**config.mk**
```make
export PLATFORM = asap7
export DESIGN_NAME = parallel_fitness_dispatcher_flat
export DESIGN_NICKNAME = d
export VERILOG_FILES = /design/src/rtl/parallel_fitness_dispatcher_if.sv /design/src/rtl/parallel_fitness_dispatcher.sv /design/src/flat_wrapper.sv
export SDC_FILE = /design/constraint.sdc
export NUM_CORES = 1
export LEC_CHECK = 0
export ABC_AREA = 1
export BUFFER_PORTS_ARGS = -buffer_cell BUFx2_ASAP7_75t_R
export CORE_UTILIZATION = 35
export CORNER = TC
export CTS_CLUSTER_DIAMETER = 40
export DETAILED_ROUTE_END_ITERATION = 10
export GPL_ROUTABILITY_DRIVEN = 1
export PLACE_DENSITY_LB_ADDON = 0.05
export SLEW_MARGIN = 5
export SYNTH_ARGS = -nofsm -noshare
export SYNTH_HDL_FRONTEND = slang
export SYNTH_SLANG_ARGS = --single-unit
```
**constraint.sdc**
```tcl
# times in ps, capacitances in fF
create_clock -name clk -period 590 [get_ports clk]
set_input_delay 147.5 -clock clk [delete_from_list [all_inputs] [get_ports clk]]
set_output_delay 147.5 -clock clk [all_outputs]
set_load 1 [all_outputs]
```
**src/rtl/parallel_fitness_dispatcher_if.sv**
```systemverilog
`default_nettype none
// ============================================================================
// Module      : parallel_fitness_dispatcher_if
// Description : Request, result and evaluator-lane buses of the fitness
//               dispatcher.
// Revision    : 1.0 - initial release
// ============================================================================
interface parallel_fitness_dispatcher_if #(
    parameter int IndividualWidth = 64,
    parameter int ErrorWidth      = 5,
    parameter int Lanes           = 4
);
    logic                               inValid;
    logic                               inReady;
    logic [IndividualWidth-1:0]         inIndividual;
    logic                               outValid;
    logic [IndividualWidth-1:0]         outIndividual;
    logic [ErrorWidth-1:0]              outError;
    logic [Lanes-1:0]                   laneStart;
    logic [Lanes*IndividualWidth-1:0]   laneIndividual;
    logic [Lanes-1:0]                   laneFinish;
    logic [Lanes*ErrorWidth-1:0]        laneError;

    modport slave (
        input  inValid, inIndividual, laneFinish, laneError,
        output inReady, outValid, outIndividual, outError, laneStart, laneIndividual
    );

    modport master (
        output inValid, inIndividual, laneFinish, laneError,
        input  inReady, outValid, outIndividual, outError, laneStart, laneIndividual
    );
endinterface
`default_nettype wire

```
**src/rtl/parallel_fitness_dispatcher.sv**
```systemverilog
`default_nettype none
// ============================================================================
// Module      : parallel_fitness_dispatcher
// Description : Dispatches individuals to parallel fitness lanes and emits
//               results in acceptance order with best/generation tracking.
// Revision    : 1.0 - initial release
// ============================================================================
module parallel_fitness_dispatcher #(
    parameter int IndividualWidth = 64,
    parameter int ErrorWidth      = 5,
    parameter int Lanes           = 4,
    parameter int GenerationSize  = 16,
    parameter int GenerationWidth = 16
) (
    input  wire logic                          clk,
    input  wire logic                          rst,
    input  wire logic                          enable,
    input  wire logic [ErrorWidth-1:0]         targetError,
    parallel_fitness_dispatcher_if.slave       bus,
    output logic      [IndividualWidth-1:0]    bestIndividual,
    output logic      [ErrorWidth-1:0]         bestError,
    output logic      [GenerationWidth-1:0]    generation,
    output logic                               done,
    output logic                               busy
);
    localparam int IdxW = (Lanes > 1) ? $clog2(Lanes) : 1;
    localparam int CntW = $clog2(GenerationSize);

    typedef enum logic [1:0] {
        LANE_IDLE = 2'd0,
        LANE_RUN  = 2'd1,
        LANE_HELD = 2'd2
    } lane_state_e;

    lane_state_e                state_q [Lanes];
    lane_state_e                state_d [Lanes];
    logic [IndividualWidth-1:0] ind_q   [Lanes];
    logic [IndividualWidth-1:0] ind_d   [Lanes];
    logic [ErrorWidth-1:0]      err_q   [Lanes];
    logic [ErrorWidth-1:0]      err_d   [Lanes];
    logic [IdxW-1:0]            ord_q   [Lanes];
    logic [IdxW-1:0]            ord_d   [Lanes];

    logic [IdxW-1:0]            head_q, head_d, tail_q, tail_d;
    logic [IdxW:0]              cnt_q, cnt_d;
    logic [Lanes-1:0]           laneStart_q, laneStart_d;
    logic                       outValid_q, outValid_d;
    logic [IndividualWidth-1:0] outInd_q, outInd_d;
    logic [ErrorWidth-1:0]      outErr_q, outErr_d;
    logic [IndividualWidth-1:0] bestInd_q, bestInd_d;
    logic [ErrorWidth-1:0]      bestErr_q, bestErr_d;
    logic [GenerationWidth-1:0] gen_q, gen_d;
    logic [CntW-1:0]            emitCnt_q, emitCnt_d;
    logic                       done_q, done_d;

    logic                       anyIdle;
    logic [IdxW-1:0]            freeIdx;
    logic                       accept;
    logic [IdxW-1:0]            headLane;
    logic                       emit;
    logic [ErrorWidth-1:0]      headErr;

    always_comb begin
        anyIdle = 1'b0;
        freeIdx = '0;
        for (int i = Lanes - 1; i >= 0; i--) begin
            if (state_q[i] == LANE_IDLE) begin
                anyIdle = 1'b1;
                freeIdx = IdxW'(i);
            end
        end
    end

    assign bus.inReady = enable && !done_q && anyIdle;
    assign accept      = bus.inValid && bus.inReady;
    assign headLane    = ord_q[head_q];

    // A head lane finishing on this very edge is emitted directly, bypassing HELD.
    always_comb begin
        emit    = 1'b0;
        headErr = err_q[headLane];
        if (cnt_q != '0) begin
            if (state_q[headLane] == LANE_HELD) begin
                emit = 1'b1;
            end else if (state_q[headLane] == LANE_RUN && bus.laneFinish[headLane]) begin
                emit    = 1'b1;
                headErr = bus.laneError[int'(headLane)*ErrorWidth +: ErrorWidth];
            end
        end
    end

    always_comb begin
        state_d     = state_q;
        ind_d       = ind_q;
        err_d       = err_q;
        ord_d       = ord_q;
        head_d      = head_q;
        tail_d      = tail_q;
        cnt_d       = cnt_q;
        laneStart_d = '0;
        outValid_d  = 1'b0;
        outInd_d    = outInd_q;
        outErr_d    = outErr_q;
        bestInd_d   = bestInd_q;
        bestErr_d   = bestErr_q;
        gen_d       = gen_q;
        emitCnt_d   = emitCnt_q;
        done_d      = done_q;

        for (int i = 0; i < Lanes; i++) begin
            if (state_q[i] == LANE_RUN && bus.laneFinish[i]) begin
                state_d[i] = LANE_HELD;
                err_d[i]   = bus.laneError[i*ErrorWidth +: ErrorWidth];
            end
        end

        if (emit) begin
            state_d[headLane] = LANE_IDLE;
            outValid_d        = 1'b1;
            outInd_d          = ind_q[headLane];
            outErr_d          = headErr;
            head_d            = (head_q == IdxW'(Lanes - 1)) ? '0 : head_q + 1'b1;
            if (headErr < bestErr_q) begin
                bestErr_d = headErr;
                bestInd_d = ind_q[headLane];
            end
            emitCnt_d = emitCnt_q + 1'b1;
            if (emitCnt_q == {CntW{1'b1}} && gen_q != {GenerationWidth{1'b1}}) begin
                gen_d = gen_q + 1'b1;
            end
            if (headErr <= targetError) begin
                done_d = 1'b1;
            end
        end

        if (accept) begin
            state_d[freeIdx]     = LANE_RUN;
            ind_d[freeIdx]       = bus.inIndividual;
            laneStart_d[freeIdx] = 1'b1;
            ord_d[tail_q]        = freeIdx;
            tail_d               = (tail_q == IdxW'(Lanes - 1)) ? '0 : tail_q + 1'b1;
        end

        if (accept && !emit) begin
            cnt_d = cnt_q + 1'b1;
        end else if (!accept && emit) begin
            cnt_d = cnt_q - 1'b1;
        end
    end

    always_ff @(posedge clk or negedge rst) begin
        if (!rst) begin
            for (int i = 0; i < Lanes; i++) begin
                state_q[i] <= LANE_IDLE;
                ind_q[i]   <= '0;
                err_q[i]   <= '0;
                ord_q[i]   <= '0;
            end
            head_q      <= '0;
            tail_q      <= '0;
            cnt_q       <= '0;
            laneStart_q <= '0;
            outValid_q  <= 1'b0;
            outInd_q    <= '0;
            outErr_q    <= '0;
            bestInd_q   <= '0;
            bestErr_q   <= '1;
            gen_q       <= '0;
            emitCnt_q   <= '0;
            done_q      <= 1'b0;
        end else begin
            state_q     <= state_d;
            ind_q       <= ind_d;
            err_q       <= err_d;
            ord_q       <= ord_d;
            head_q      <= head_d;
            tail_q      <= tail_d;
            cnt_q       <= cnt_d;
            laneStart_q <= laneStart_d;
            outValid_q  <= outValid_d;
            outInd_q    <= outInd_d;
            outErr_q    <= outErr_d;
            bestInd_q   <= bestInd_d;
            bestErr_q   <= bestErr_d;
            gen_q       <= gen_d;
            emitCnt_q   <= emitCnt_d;
            done_q      <= done_d;
        end
    end

    for (genvar g = 0; g < Lanes; g++) begin : g_lane
        assign bus.laneIndividual[g*IndividualWidth +: IndividualWidth] = ind_q[g];
    end

    always_comb begin
        busy = 1'b0;
        for (int i = 0; i < Lanes; i++) begin
            if (state_q[i] != LANE_IDLE) begin
                busy = 1'b1;
            end
        end
    end

    assign bus.laneStart     = laneStart_q;
    assign bus.outValid      = outValid_q;
    assign bus.outIndividual = outInd_q;
    assign bus.outError      = outErr_q;
    assign bestIndividual    = bestInd_q;
    assign bestError         = bestErr_q;
    assign generation        = gen_q;
    assign done              = done_q;
endmodule
`default_nettype wire

```
**src/flat_wrapper.sv**
```systemverilog
// flat-port wrapper written by rule: the top's interface ports become plain ports
module parallel_fitness_dispatcher_flat 
#(
    parameter int IndividualWidth = 64,
    parameter int ErrorWidth      = 5,
    parameter int Lanes           = 4,
    parameter int GenerationSize  = 16,
    parameter int GenerationWidth = 16
)
  (clk, rst, enable, targetError, bestIndividual, bestError, generation, done, busy, bus_inValid, bus_inIndividual, bus_laneFinish, bus_laneError, bus_inReady, bus_outValid, bus_outIndividual, bus_outError, bus_laneStart, bus_laneIndividual);
  parallel_fitness_dispatcher_if #(.IndividualWidth(IndividualWidth), .ErrorWidth(ErrorWidth), .Lanes(Lanes)) bus_i ();
  input  wire logic clk;
  input  wire logic rst;
  input  wire logic enable;
  input  wire logic [ErrorWidth-1:0] targetError;
  output logic      [IndividualWidth-1:0] bestIndividual;
  output logic      [ErrorWidth-1:0] bestError;
  output logic      [GenerationWidth-1:0] generation;
  output logic done;
  output logic busy;
  input wire logic [$bits(bus_i.inValid)-1:0] bus_inValid;
  input wire logic [$bits(bus_i.inIndividual)-1:0] bus_inIndividual;
  input wire logic [$bits(bus_i.laneFinish)-1:0] bus_laneFinish;
  input wire logic [$bits(bus_i.laneError)-1:0] bus_laneError;
  output wire logic [$bits(bus_i.inReady)-1:0] bus_inReady;
  output wire logic [$bits(bus_i.outValid)-1:0] bus_outValid;
  output wire logic [$bits(bus_i.outIndividual)-1:0] bus_outIndividual;
  output wire logic [$bits(bus_i.outError)-1:0] bus_outError;
  output wire logic [$bits(bus_i.laneStart)-1:0] bus_laneStart;
  output wire logic [$bits(bus_i.laneIndividual)-1:0] bus_laneIndividual;
  assign bus_i.inValid = bus_inValid;
  assign bus_i.inIndividual = bus_inIndividual;
  assign bus_i.laneFinish = bus_laneFinish;
  assign bus_i.laneError = bus_laneError;
  assign bus_inReady = bus_i.inReady;
  assign bus_outValid = bus_i.outValid;
  assign bus_outIndividual = bus_i.outIndividual;
  assign bus_outError = bus_i.outError;
  assign bus_laneStart = bus_i.laneStart;
  assign bus_laneIndividual = bus_i.laneIndividual;
  parallel_fitness_dispatcher #(.IndividualWidth(IndividualWidth), .ErrorWidth(ErrorWidth), .Lanes(Lanes), .GenerationSize(GenerationSize), .GenerationWidth(GenerationWidth)) u_core (.clk(clk), .rst(rst), .enable(enable), .targetError(targetError), .bus(bus_i), .bestIndividual(bestIndividual), .bestError(bestError), .generation(generation), .done(done), .busy(busy));
endmodule
```
==> flow_summary.json, run 1 <==
{
  "status": "finished clean",
  "gr-total-overflow": 0,
  "grt_max_degree": 92,
  "slew_headroom_pct": 22.1,
  "cts-root-buf": "BUFx8",
  "ant_nets": 0,
  "fp.dieH_um": 33.3,
  "hold_path.class": "input port to async pin",
  "num_rows": 115,
  "synth.top_cell.area_share_pct": 51.3,
  "drtIter0Drc": 709,
  "cpPeakStageDelay_ps": 86,
  "post_drt_wl_per_cell_um": 2.85,
  "synth_comb_area_leader": "simple AND/OR/NAND/NOR gates",
  "finalCritPeriodShare_pct": 95.0,
  "cpMostUsedCell": "OAI21x1",
  "worst_pin_slew_ps": 249,
  "die_w_um": 33.3,
  "setup_tns_ps": 0,
  "finalMaxSlewViolations": 0,
  "grt_pass1_vias": 23045,
  "via_per_inst": 7.00,
  "cp.required_ps": 670,
  "nNetsFinal": 3471,
  "final_common_cell": "BUFx2",
  "ys_top_cells_by_area": "DFFASRHQNx1, AO21x1, NOR2x1, NAND2x1, INVx1",
  "timing.hold.ws_ps": 54.1,
  "end_kind": "register",
  "synth_compound_area_share_pct": 19.0,
  "drt-pass1-iter-count": 4,
  "netlist.top_cell.by_area": "DFFASRHQNx1",
  "ys_seq_area_share_pct": 51.3,
  "start_util_pct": 35.3,
  "ios": 515,
  "syn2layout_area_growth_pct": 21.2,
  "postSynthCellCount": 2456,
  "vdd_drop_max_mv": 2.88,
  "hold_buffers": 0,
  "slowest_stage": "DFFASRHQNx1",
  "cp_max_fo": 20,
  "synth.distinct_cells": 34,
  "post-route-min-period_ps": 561,
  "num_antenna_cells": 0,
  "power.leakage_uw": 0.353,
  "vias": 25799,
  "fmax_mhz": 1780,
  "port_buffers": 514,
  "drcViolationCount": 0,
  "grt_pass1_wl_um": 15000,
  "cts_setup_buffers": 0,
  "finalPower_uw": 1460,
  "final_cell_mix": "BUFx2, INVx1, DFFASRHQNx1, TIEHIx1, AO21x1",
  "hold_viol": 0,
  "power_density_nw_per_um2": 3510,
  "synth_area_um2": 342,
  "fin_util_pct": 42.8,
  "cp_top_family": "simple AND/OR/NAND/NOR gates",
  "drive_above_1_share_pct": 20.4,
  "synthAdderAreaFrac_pct": 0.0596,
  "crit_path_start_kind": "register",
  "drv_cap": 0,
  "crit_chain": "BUFx3 -> OAI21x1 -> NOR2x2 -> NOR2x2 -> BUFx3 -> NOR2x1 -> OAI21x1 -> INVx1 -> NOR2x1 -> AOI21x1 -> OAI21x1 -> NAND2x1 -> NOR3x1 -> OAI21x1 -> BUFx3 -> NAND2x1 -> NAND2x1",
  "rsz0062_at_grt": "false",
  "synth_warnings": 1,
  "cts_tree": "done",
  "cts.path.max_buffers": 3,
  "crit_arrival_ps": 641,
  "finClkSkew_ps": 13.4,
  "place.gp.congestion": 0.584,
  "syn_avg_cell_area_um2": 0.139,
  "cts_htree_levels": 1,
  "crit_type": "register to register",
  "synth-seq-cells": 463,
  "synthSimpleGateAreaFrac_pct": 19.4,
  "cts_made_buffers": 28,
  "place_hpwl_um": 7410,
  "fill_cells": 5137,
  "synth-xor-area-share_pct": 0.797,
  "wl_um": 10500,
  "cts-resized-gates": 0,
  "rrSetupSlack_ps": 29,
  "clk_pin_slew_ps": 18,
  "clock_latency_ps": 105,
  "critPathBufInv": 4,
  "setup_violations": 0,
  "grtUsageTotal_pct": 11.0,
  "coreArea_um2": 969,
  "dieArea_um2": 1110,
  "cts.sinks": 463
}
cell type report:
type	instances	area [µm²]	share of cell area, %
flip-flops and latches	463	176	42.3
multi-input cells	1372	134	32.4
repair buffers	565	43.5	10.5
inverters	480	21.2	5.11
tie cells	463	20.3	4.88
clock buffers	40	10.6	2.57
well taps	288	8.40	2.02
clock inverters	12	1.11	0.267
layer usage:
| layer | up-vias | track usage (%) | wire, µm |
|---|---|---|---|
| M7 | - | 0 | 0 |
| M2 | 14795 | 26.0 | 4050 |
| M4 | 336 | 3.87 | 1110 |
| M5 | 2 | 2.40 | 402 |
| M3 | 1601 | 21.8 | 4920 |
| M1 | 9065 | - | - |
| M6 | 0 | 0 | 6 |
power by group:
part	internal [µW]	switching (µW)	leakage, µW
logic	12.8	56.0	0.255
registers	649	0	0.0809
clock network	387	351	0.0178
total	1050	407	0.353
logic make-up after synthesis:
family	Yosys count
flops	463
simple gates	729
fa+ha+maj	1
other cells	1
compound gates	625
buf+inv	620
xor+xnor	17
worst reg2reg max path, stage by stage (launching register included):
cell	delay, ps
DFFASRHQNx1	86
BUFx3	40
OAI21x1	18
NOR2x2	37
NOR2x2	47
BUFx3	44
NOR2x1	17
OAI21x1	15
INVx1	15
NOR2x1	20
AOI21x1	23
OAI21x1	13
NAND2x1	22
NOR3x1	17
OAI21x1	24
BUFx3	45
NAND2x1	43
NAND2x1	15
synthesized netlist by cell type (all sizes together):
cell,number
OR4,1
DFFASRHQN,463
NAND2,263
AO22,64
AOI22,4
NOR2,345
OA211,1
OR3,8
OAI21,47
BUF,140
NOR3,7
OA21,6
FA,1
AND2,20
XOR2,15
AO21,377
INV,480
AND3,76
OAI22,5
NAND3,9
AO221,64
TIEHI,1
XNOR2,2
AOI21,57
path summary, 6_finish.rpt:
kind	from	to	cells after the start
min reg2reg	u_core.done	u_core.done	1
min in group clk	u_core.done	u_core.done	1
min	rst	u_core.err_q[1]	1
max reg2reg	u_core.head_q[0]	u_core.bestIndividual[15]	17
max	u_core.head_q[0]	u_core.bestIndividual[15]	17
max in group asynchronous	rst	u_core.state_q[2]	2
flip-flops by register name, indices dropped and copies added, names as in the netlist, 5 cells and up:
name,count
u_core.ord_q,8
u_core.bestIndividual,64
u_core.bus.outError,5
u_core.bestError,5
u_core.bus.outIndividual,64
u_core.generation,16
u_core.state_q,8
u_core.err_q,20
u_core.bus.laneIndividual,256
per-stage QoR:
step | setup WS (ps) | area (µm²) | cells
6_report | 29.4 | 415 | 3683
5_1_grt | 4.89 | 415 | 3683
4_1_cts | 32.2 | 415 | 3683
3_5_place_dp | 34.0 | 403 | 3631
3_3_place_gp | 37.2 | 403 | 3631
2_1_floorplan | 121 | 362 | 2918
Note: power is estimated with default switching activity, not from simulation.
==> run 2, diff against run 1 <==
==> constraint.sdc (replaced) <==
# times in ps, capacitances in fF
create_clock -name clk -period 560 [get_ports clk]
set_input_delay 56 -clock clk [delete_from_list [all_inputs] [get_ports clk]]
set_output_delay 56 -clock clk [all_outputs]
set_load 1 [all_outputs]
==> run 2 against run 1 <==
The run now ends with max-slew violations unresolved. Sequential cell count stayed put. Sequential share of layout area is 1.8 points lower. Clock skew is 2.0 ps lower. Fmax is 4.9% higher. Core utilization is 1.9 points higher. Critical endpoint is now u_core.bestIndividual[36]. Largest cell class unchanged.
==> flow_summary.json, run 2 (same netlist as run 1, synthesis figures left out) <==
{
  "clock_latency_ps": 103,
  "grt_pass1_wl_um": 15400,
  "num_antenna_cells": 0,
  "drcViolationCount": 0,
  "finClkSkew_ps": 11.3,
  "cp_max_fo": 34,
  "grtUsageTotal_pct": 11.3,
  "finalCritPeriodShare_pct": 95.5,
  "finalMaxSlewViolations": 42,
  "place_inst": 3639,
  "instances_no_fill": 3920,
  "vdd_drop_max_mv": 2.24,
  "hold_path.class": "input port to async pin",
  "crit_end": "u_core.bestIndividual[36]",
  "r2r_cells": 17,
  "crit_path_start_kind": "register",
  "status": "finished, violations left",
  "violations": "max-slew violations",
  "vias": 26926,
  "grt_max_degree": 115,
  "drt-pass1-iter-count": 4,
  "worst_pin_slew_ps": 359,
  "grt_pass1_vias": 24310,
  "final_common_cell": "BUFx2",
  "crit_arrival_ps": 625,
  "m2_length_um": 4080,
  "finalInstanceArea_um2": 433,
  "cts-root-buf": "BUFx8",
  "wl_um": 10800,
  "die_w_um": 33.3,
  "crit-reg2reg-launch": "u_core.head_q[0]",
  "fp.dieH_um": 33.3,
  "rsz0062_at_grt": "false",
  "clk_pin_slew_ps": 18,
  "wl_m3_um": 5120,
  "setup_tns_ps": 0,
  "crit_start": "u_core.head_q[0]",
  "slew_headroom_pct": -12.2,
  "fin_util_pct": 44.7,
  "final_cell_mix": "BUFx2, INVx1, DFFASRHQNx1, TIEHIx1, AO21x1",
  "cts_tree": "done",
  "crit_type": "register to register",
  "place.gp.congestion": 0.585,
  "post_drt_wl_per_cell_um": 2.75,
  "cts_made_buffers": 28,
  "dieArea_um2": 1110,
  "fmax_mhz": 1870,
  "rrSetupSlack_ps": 25,
  "num_rows": 115,
  "port_buffers": 514,
  "coreArea_um2": 969,
  "gr-total-overflow": 0,
  "drtIter0Drc": 545,
  "place_hpwl_um": 7490,
  "ios": 515,
  "nNetsFinal": 3708,
  "power_density_nw_per_um2": 3610,
  "cts_htree_levels": 1,
  "largest_reg_flops": 256,
  "cts.path.max_buffers": 3,
  "m4_length_um": 1150,
  "placed_cell_area_um2": 404,
  "syn2layout_area_growth_pct": 26.6,
  "power.leakage_uw": 0.375,
  "end_kind": "register",
  "drive_above_1_share_pct": 25.6,
  "start_util_pct": 35.3,
  "cp.required_ps": 650,
  "cts.sinks": 463,
  "via_per_inst": 6.87,
  "setup_violations": 0,
  "post-route-min-period_ps": 535,
  "ant_nets": 0,
  "r2r_end": "u_core.bestIndividual[36]",
  "hold_viol": 0,
  "drv_cap": 0
}
## run 2: layer usage
metal	GRT usage, %	vias to the layer above
M3	22.8	1716
M4	3.72	352
M5	2.62	2
M7	0	-
M1	-	9540
M2	26.2	15316
M6	0	0
## run 2: worst min path at each step
stage | cells after the start | startpoint | slack, ps | endpoint
floorplan | 0 | rst | 29 | u_core.bestError[0]
global placement | 1 | u_core.done | 62 | u_core.done
detailed placement | 1 | u_core.done | 61 | u_core.done
CTS | 4 | bus_inIndividual[16] | 0.04 | u_core.bus.laneIndividual[208]
global route | 5 | targetError[3] | 0.3 | u_core.done
finish | 3 | rst | 4 | u_core.bus.laneIndividual[127]
## run 2: timing repair
action / CTS / global route
hold buffers: 208 / 4
hold endpoints to repair: 347 / 4
setup buffers: 0 / 16
endpoints found under the setup margin: 0 / 72
## run 2: area by class of cell
class	count	area (µm²)
flip-flops and latches	463	176
multi-input cells	1373	134
fillers	5161	536
tie cells	463	20.3
clock buffers	43	11.0
inverters	480	21.2
repair buffers	801	61.5
well taps	288	8.40
clock inverters	9	0.977
## run 2: power by group
part	leakage [µW]	switching, µW	total, µW	internal, µW
logic	0.276	66.3	98.3	31.7
clock network	0.0178	367	783	415
registers	0.0809	0	684	684
## run 2: worst max-delay path, cell delays in order, from the launching register on
cell	delay [ps]
DFFASRHQNx1	83
BUFx6f	34
NOR2x1	16
INVx1	13
AOI21x1	34
NOR2x2	28
BUFx6f	31
NAND2x1	33
OAI22x1	22
NOR2x1	22
AOI21x1	18
OAI21x1	19
NAND2x1	17
OAI21x1	17
OAI21x1	21
BUFx24	40
NAND2x1	28
NAND2x1	11
## run 2: stage by stage
step | power (µW) | hold WS, ps | worst slack, ps
global placement | 773 | 62.4 | 8.66
detailed placement | 773 | 60.7 | 6.56
global route | 1610 | 0.251 | 0.638
CTS | 1570 | 0.0402 | 1.59
floorplan | 730 | 29.3 | 90.8
finish | 1560 | 4.35 | 25.5
==> run 3, diff against run 2 <==
--- a/config.mk
+++ b/config.mk
@@ -7,11 +7,12 @@
 export LEC_CHECK = 0
 export ABC_AREA = 1
 export BUFFER_PORTS_ARGS = -buffer_cell BUFx2_ASAP7_75t_R
-export CORE_UTILIZATION = 35
+export CORE_UTILIZATION = 57
 export CORNER = TC
 export CTS_CLUSTER_DIAMETER = 40
 export DETAILED_ROUTE_END_ITERATION = 10
 export GPL_ROUTABILITY_DRIVEN = 1
+export MAX_ROUTING_LAYER = M5
 export PLACE_DENSITY_LB_ADDON = 0.05
 export SLEW_MARGIN = 5
 export SYNTH_ARGS = -nofsm -noshare
==> run 3 against run 2 <==
Sequential cell count stayed put. Clock-buffer cell count is 10 lower. Via count increased by 0.32%. Combinational power down 4.9%. Final cell count fell by 4.0%. The run now ends clean. Clock skew shrank 0.23 ps. Global-route usage increased by 9.0 points. Design area decreased by 1.6%. Sequential share of layout area up 0.67 points.
==> flow_summary.json, run 3 (same netlist as run 1, synthesis figures left out) <==
{
  "status": "finished clean",
  "start_util_pct": 57.6,
  "clock_latency_ps": 101,
  "cts_made_buffers": 26,
  "power.leakage_uw": 0.369,
  "drt-pass1-iter-count": 5,
  "wl_um": 9360,
  "setup_violations": 0,
  "finClkSkew_ps": 11.1,
  "cts-root-buf": "BUFx8",
  "num_rows": 90,
  "gr-total-overflow": 0,
  "port_buffers": 514,
  "rrSetupSlack_ps": 19,
  "cts.path.max_buffers": 3,
  "via_per_inst": 7.18,
  "coreArea_um2": 594,
  "instances_no_fill": 3763,
  "crit-reg2reg-launch": "u_core.head_q[0]",
  "cp_max_fo": 40,
  "cts.sinks": 463,
  "crit_type": "register to register",
  "drcViolationCount": 0,
  "min_to": "u_core.bus.laneIndividual[240]",
  "hold_viol": 0,
  "place.gp.congestion": 0.694,
  "finalCritPeriodShare_pct": 96.6,
  "drive_above_1_share_pct": 24.6,
  "r2r_cells": 20,
  "setup_tns_ps": 0,
  "crit_arrival_ps": 617,
  "finalWorstSetupSlack_ps": 19.3,
  "vdd_drop_max_mv": 2.44,
  "grtUsageTotal_pct": 20.2,
  "post-route-min-period_ps": 541,
  "place_inst": 3509,
  "grt_pass1_vias": 24137,
  "place_ws_ps": 8.79,
  "fp.dieH_um": 26.5,
  "num_antenna_cells": 0,
  "worst_pin_slew_ps": 245,
  "vias": 27011,
  "finalMaxSlewViolations": 0,
  "drv_cap": 0,
  "slew_headroom_pct": 23.5,
  "ios": 515,
  "nNetsFinal": 3661,
  "cts_tree": "done",
  "fin_util_pct": 71.7,
  "clk_pin_slew_ps": 20,
  "fill_cells": 3086,
  "drtIter0Drc": 923,
  "final_cell_mix": "BUFx2, INVx1, DFFASRHQNx1, TIEHIx1, AO21x1",
  "crit_path_start_kind": "register",
  "largest_reg_flops": 256,
  "ant_nets": 0,
  "dieArea_um2": 702,
  "syn2layout_area_growth_pct": 24.5,
  "finalInstanceArea_um2": 426,
  "grt_max_degree": 123,
  "die_w_um": 26.5,
  "placed_cell_area_um2": 399,
  "r2r_end": "u_core.bestIndividual[30]",
  "fmax_mhz": 1850,
  "hold_depth": 4,
  "post_drt_wl_per_cell_um": 2.49,
  "hold_start": "bus_inIndividual[48]",
  "cp.required_ps": 636,
  "power_density_nw_per_um2": 3520,
  "final_common_cell": "BUFx2",
  "cts_htree_levels": 1,
  "place_hpwl_um": 6480,
  "hold_path.class": "input port to register",
  "grt_pass1_wl_um": 13800,
  "end_kind": "register"
}
run 3: cell count changes in the layout (fill, tap and decap cells not counted), sizes merged:
cell / delta
CKINVDC: +2
INV: +4
BUF: -54
NOR2: -1
run 3: report_power, final:
group	leakage, µW	internal, µW	switching [µW]
Sequential	0.0809	683	0
Combinational	0.272	28.7	64.4
Clock	0.0161	358	367
run 3: worst max-delay path by stage:
| stage | from | endpoint | slack, ps | cells past startpoint |
|---|---|---|---|---|
| CTS | u_core.head_q[1] | u_core.bestIndividual[30] | 6 | 16 |
| floorplan | u_core.head_q[0] | u_core.generation[14] | 91 | 17 |
| detailed placement | u_core.head_q[1] | u_core.bestIndividual[30] | 9 | 16 |
| finish | u_core.head_q[0] | u_core.bestIndividual[30] | 19 | 20 |
| global placement | u_core.head_q[1] | u_core.bestIndividual[26] | 19 | 16 |
| global route | u_core.head_q[0] | u_core.bestIndividual[30] | -1 | 20 |
run 3: per-stage QoR:
stage	hold slack [ps]	total power [µW]
final	3.36	1500
after global routing	0.205	1530
after CTS	0.134	1500
after detailed placement	63.5	771
after global placement	61.8	771
after floorplan	29.3	730
run 3: routing by layer:
layer / vias up / wire length [µm] / track usage (%)
M1: 9443 / - / -
M2: 14759 / 2980 / 35.1
M3: 2405 / 4600 / 32.3
M4: 404 / 1330 / 4.82
M5: 0 / 451 / 3.99
M6: 0 / 0 / -
M7: - / 0 / -
run 3: critical path, stage by stage (launching register included):
cell	delay (ps)
DFFASRHQNx1	56
BUFx3	36
INVx6	20
NOR2x2	17
NOR2x2	23
BUFx3	28
NOR2x2	11
BUFx6f	28
BUFx3	24
NAND2x1	12
AOI21x1	14
NOR2x1	21
INVx1	15
NOR3x1	24
OAI21x1	16
NAND2x1	20
NAND3x1	13
AOI21x1	21
BUFx6f	47
NAND2x1	21
NAND2x1	19
run 3: cell type report:
| class | count | area (µm²) | share of cell area [%] |
|---|---|---|---|
| tie cells | 463 | 20.3 | 4.75 |
| multi-input cells | 1372 | 134 | 31.5 |
| clock buffers | 33 | 9.08 | 2.13 |
| clock inverters | 15 | 2.20 | 0.517 |
| well taps | 180 | 5.25 | 1.23 |
| flip-flops and latches | 463 | 176 | 41.2 |
| repair buffers | 757 | 58.3 | 13.7 |
| inverters | 480 | 21.2 | 4.97 |
run 3: what timing repair did:
action	4_1_cts	5_1_grt
hold endpoints to repair	360	3
hold buffers	178	3
setup buffers	0	25
endpoints found under the setup margin	0	83
gates resized for setup	0	6
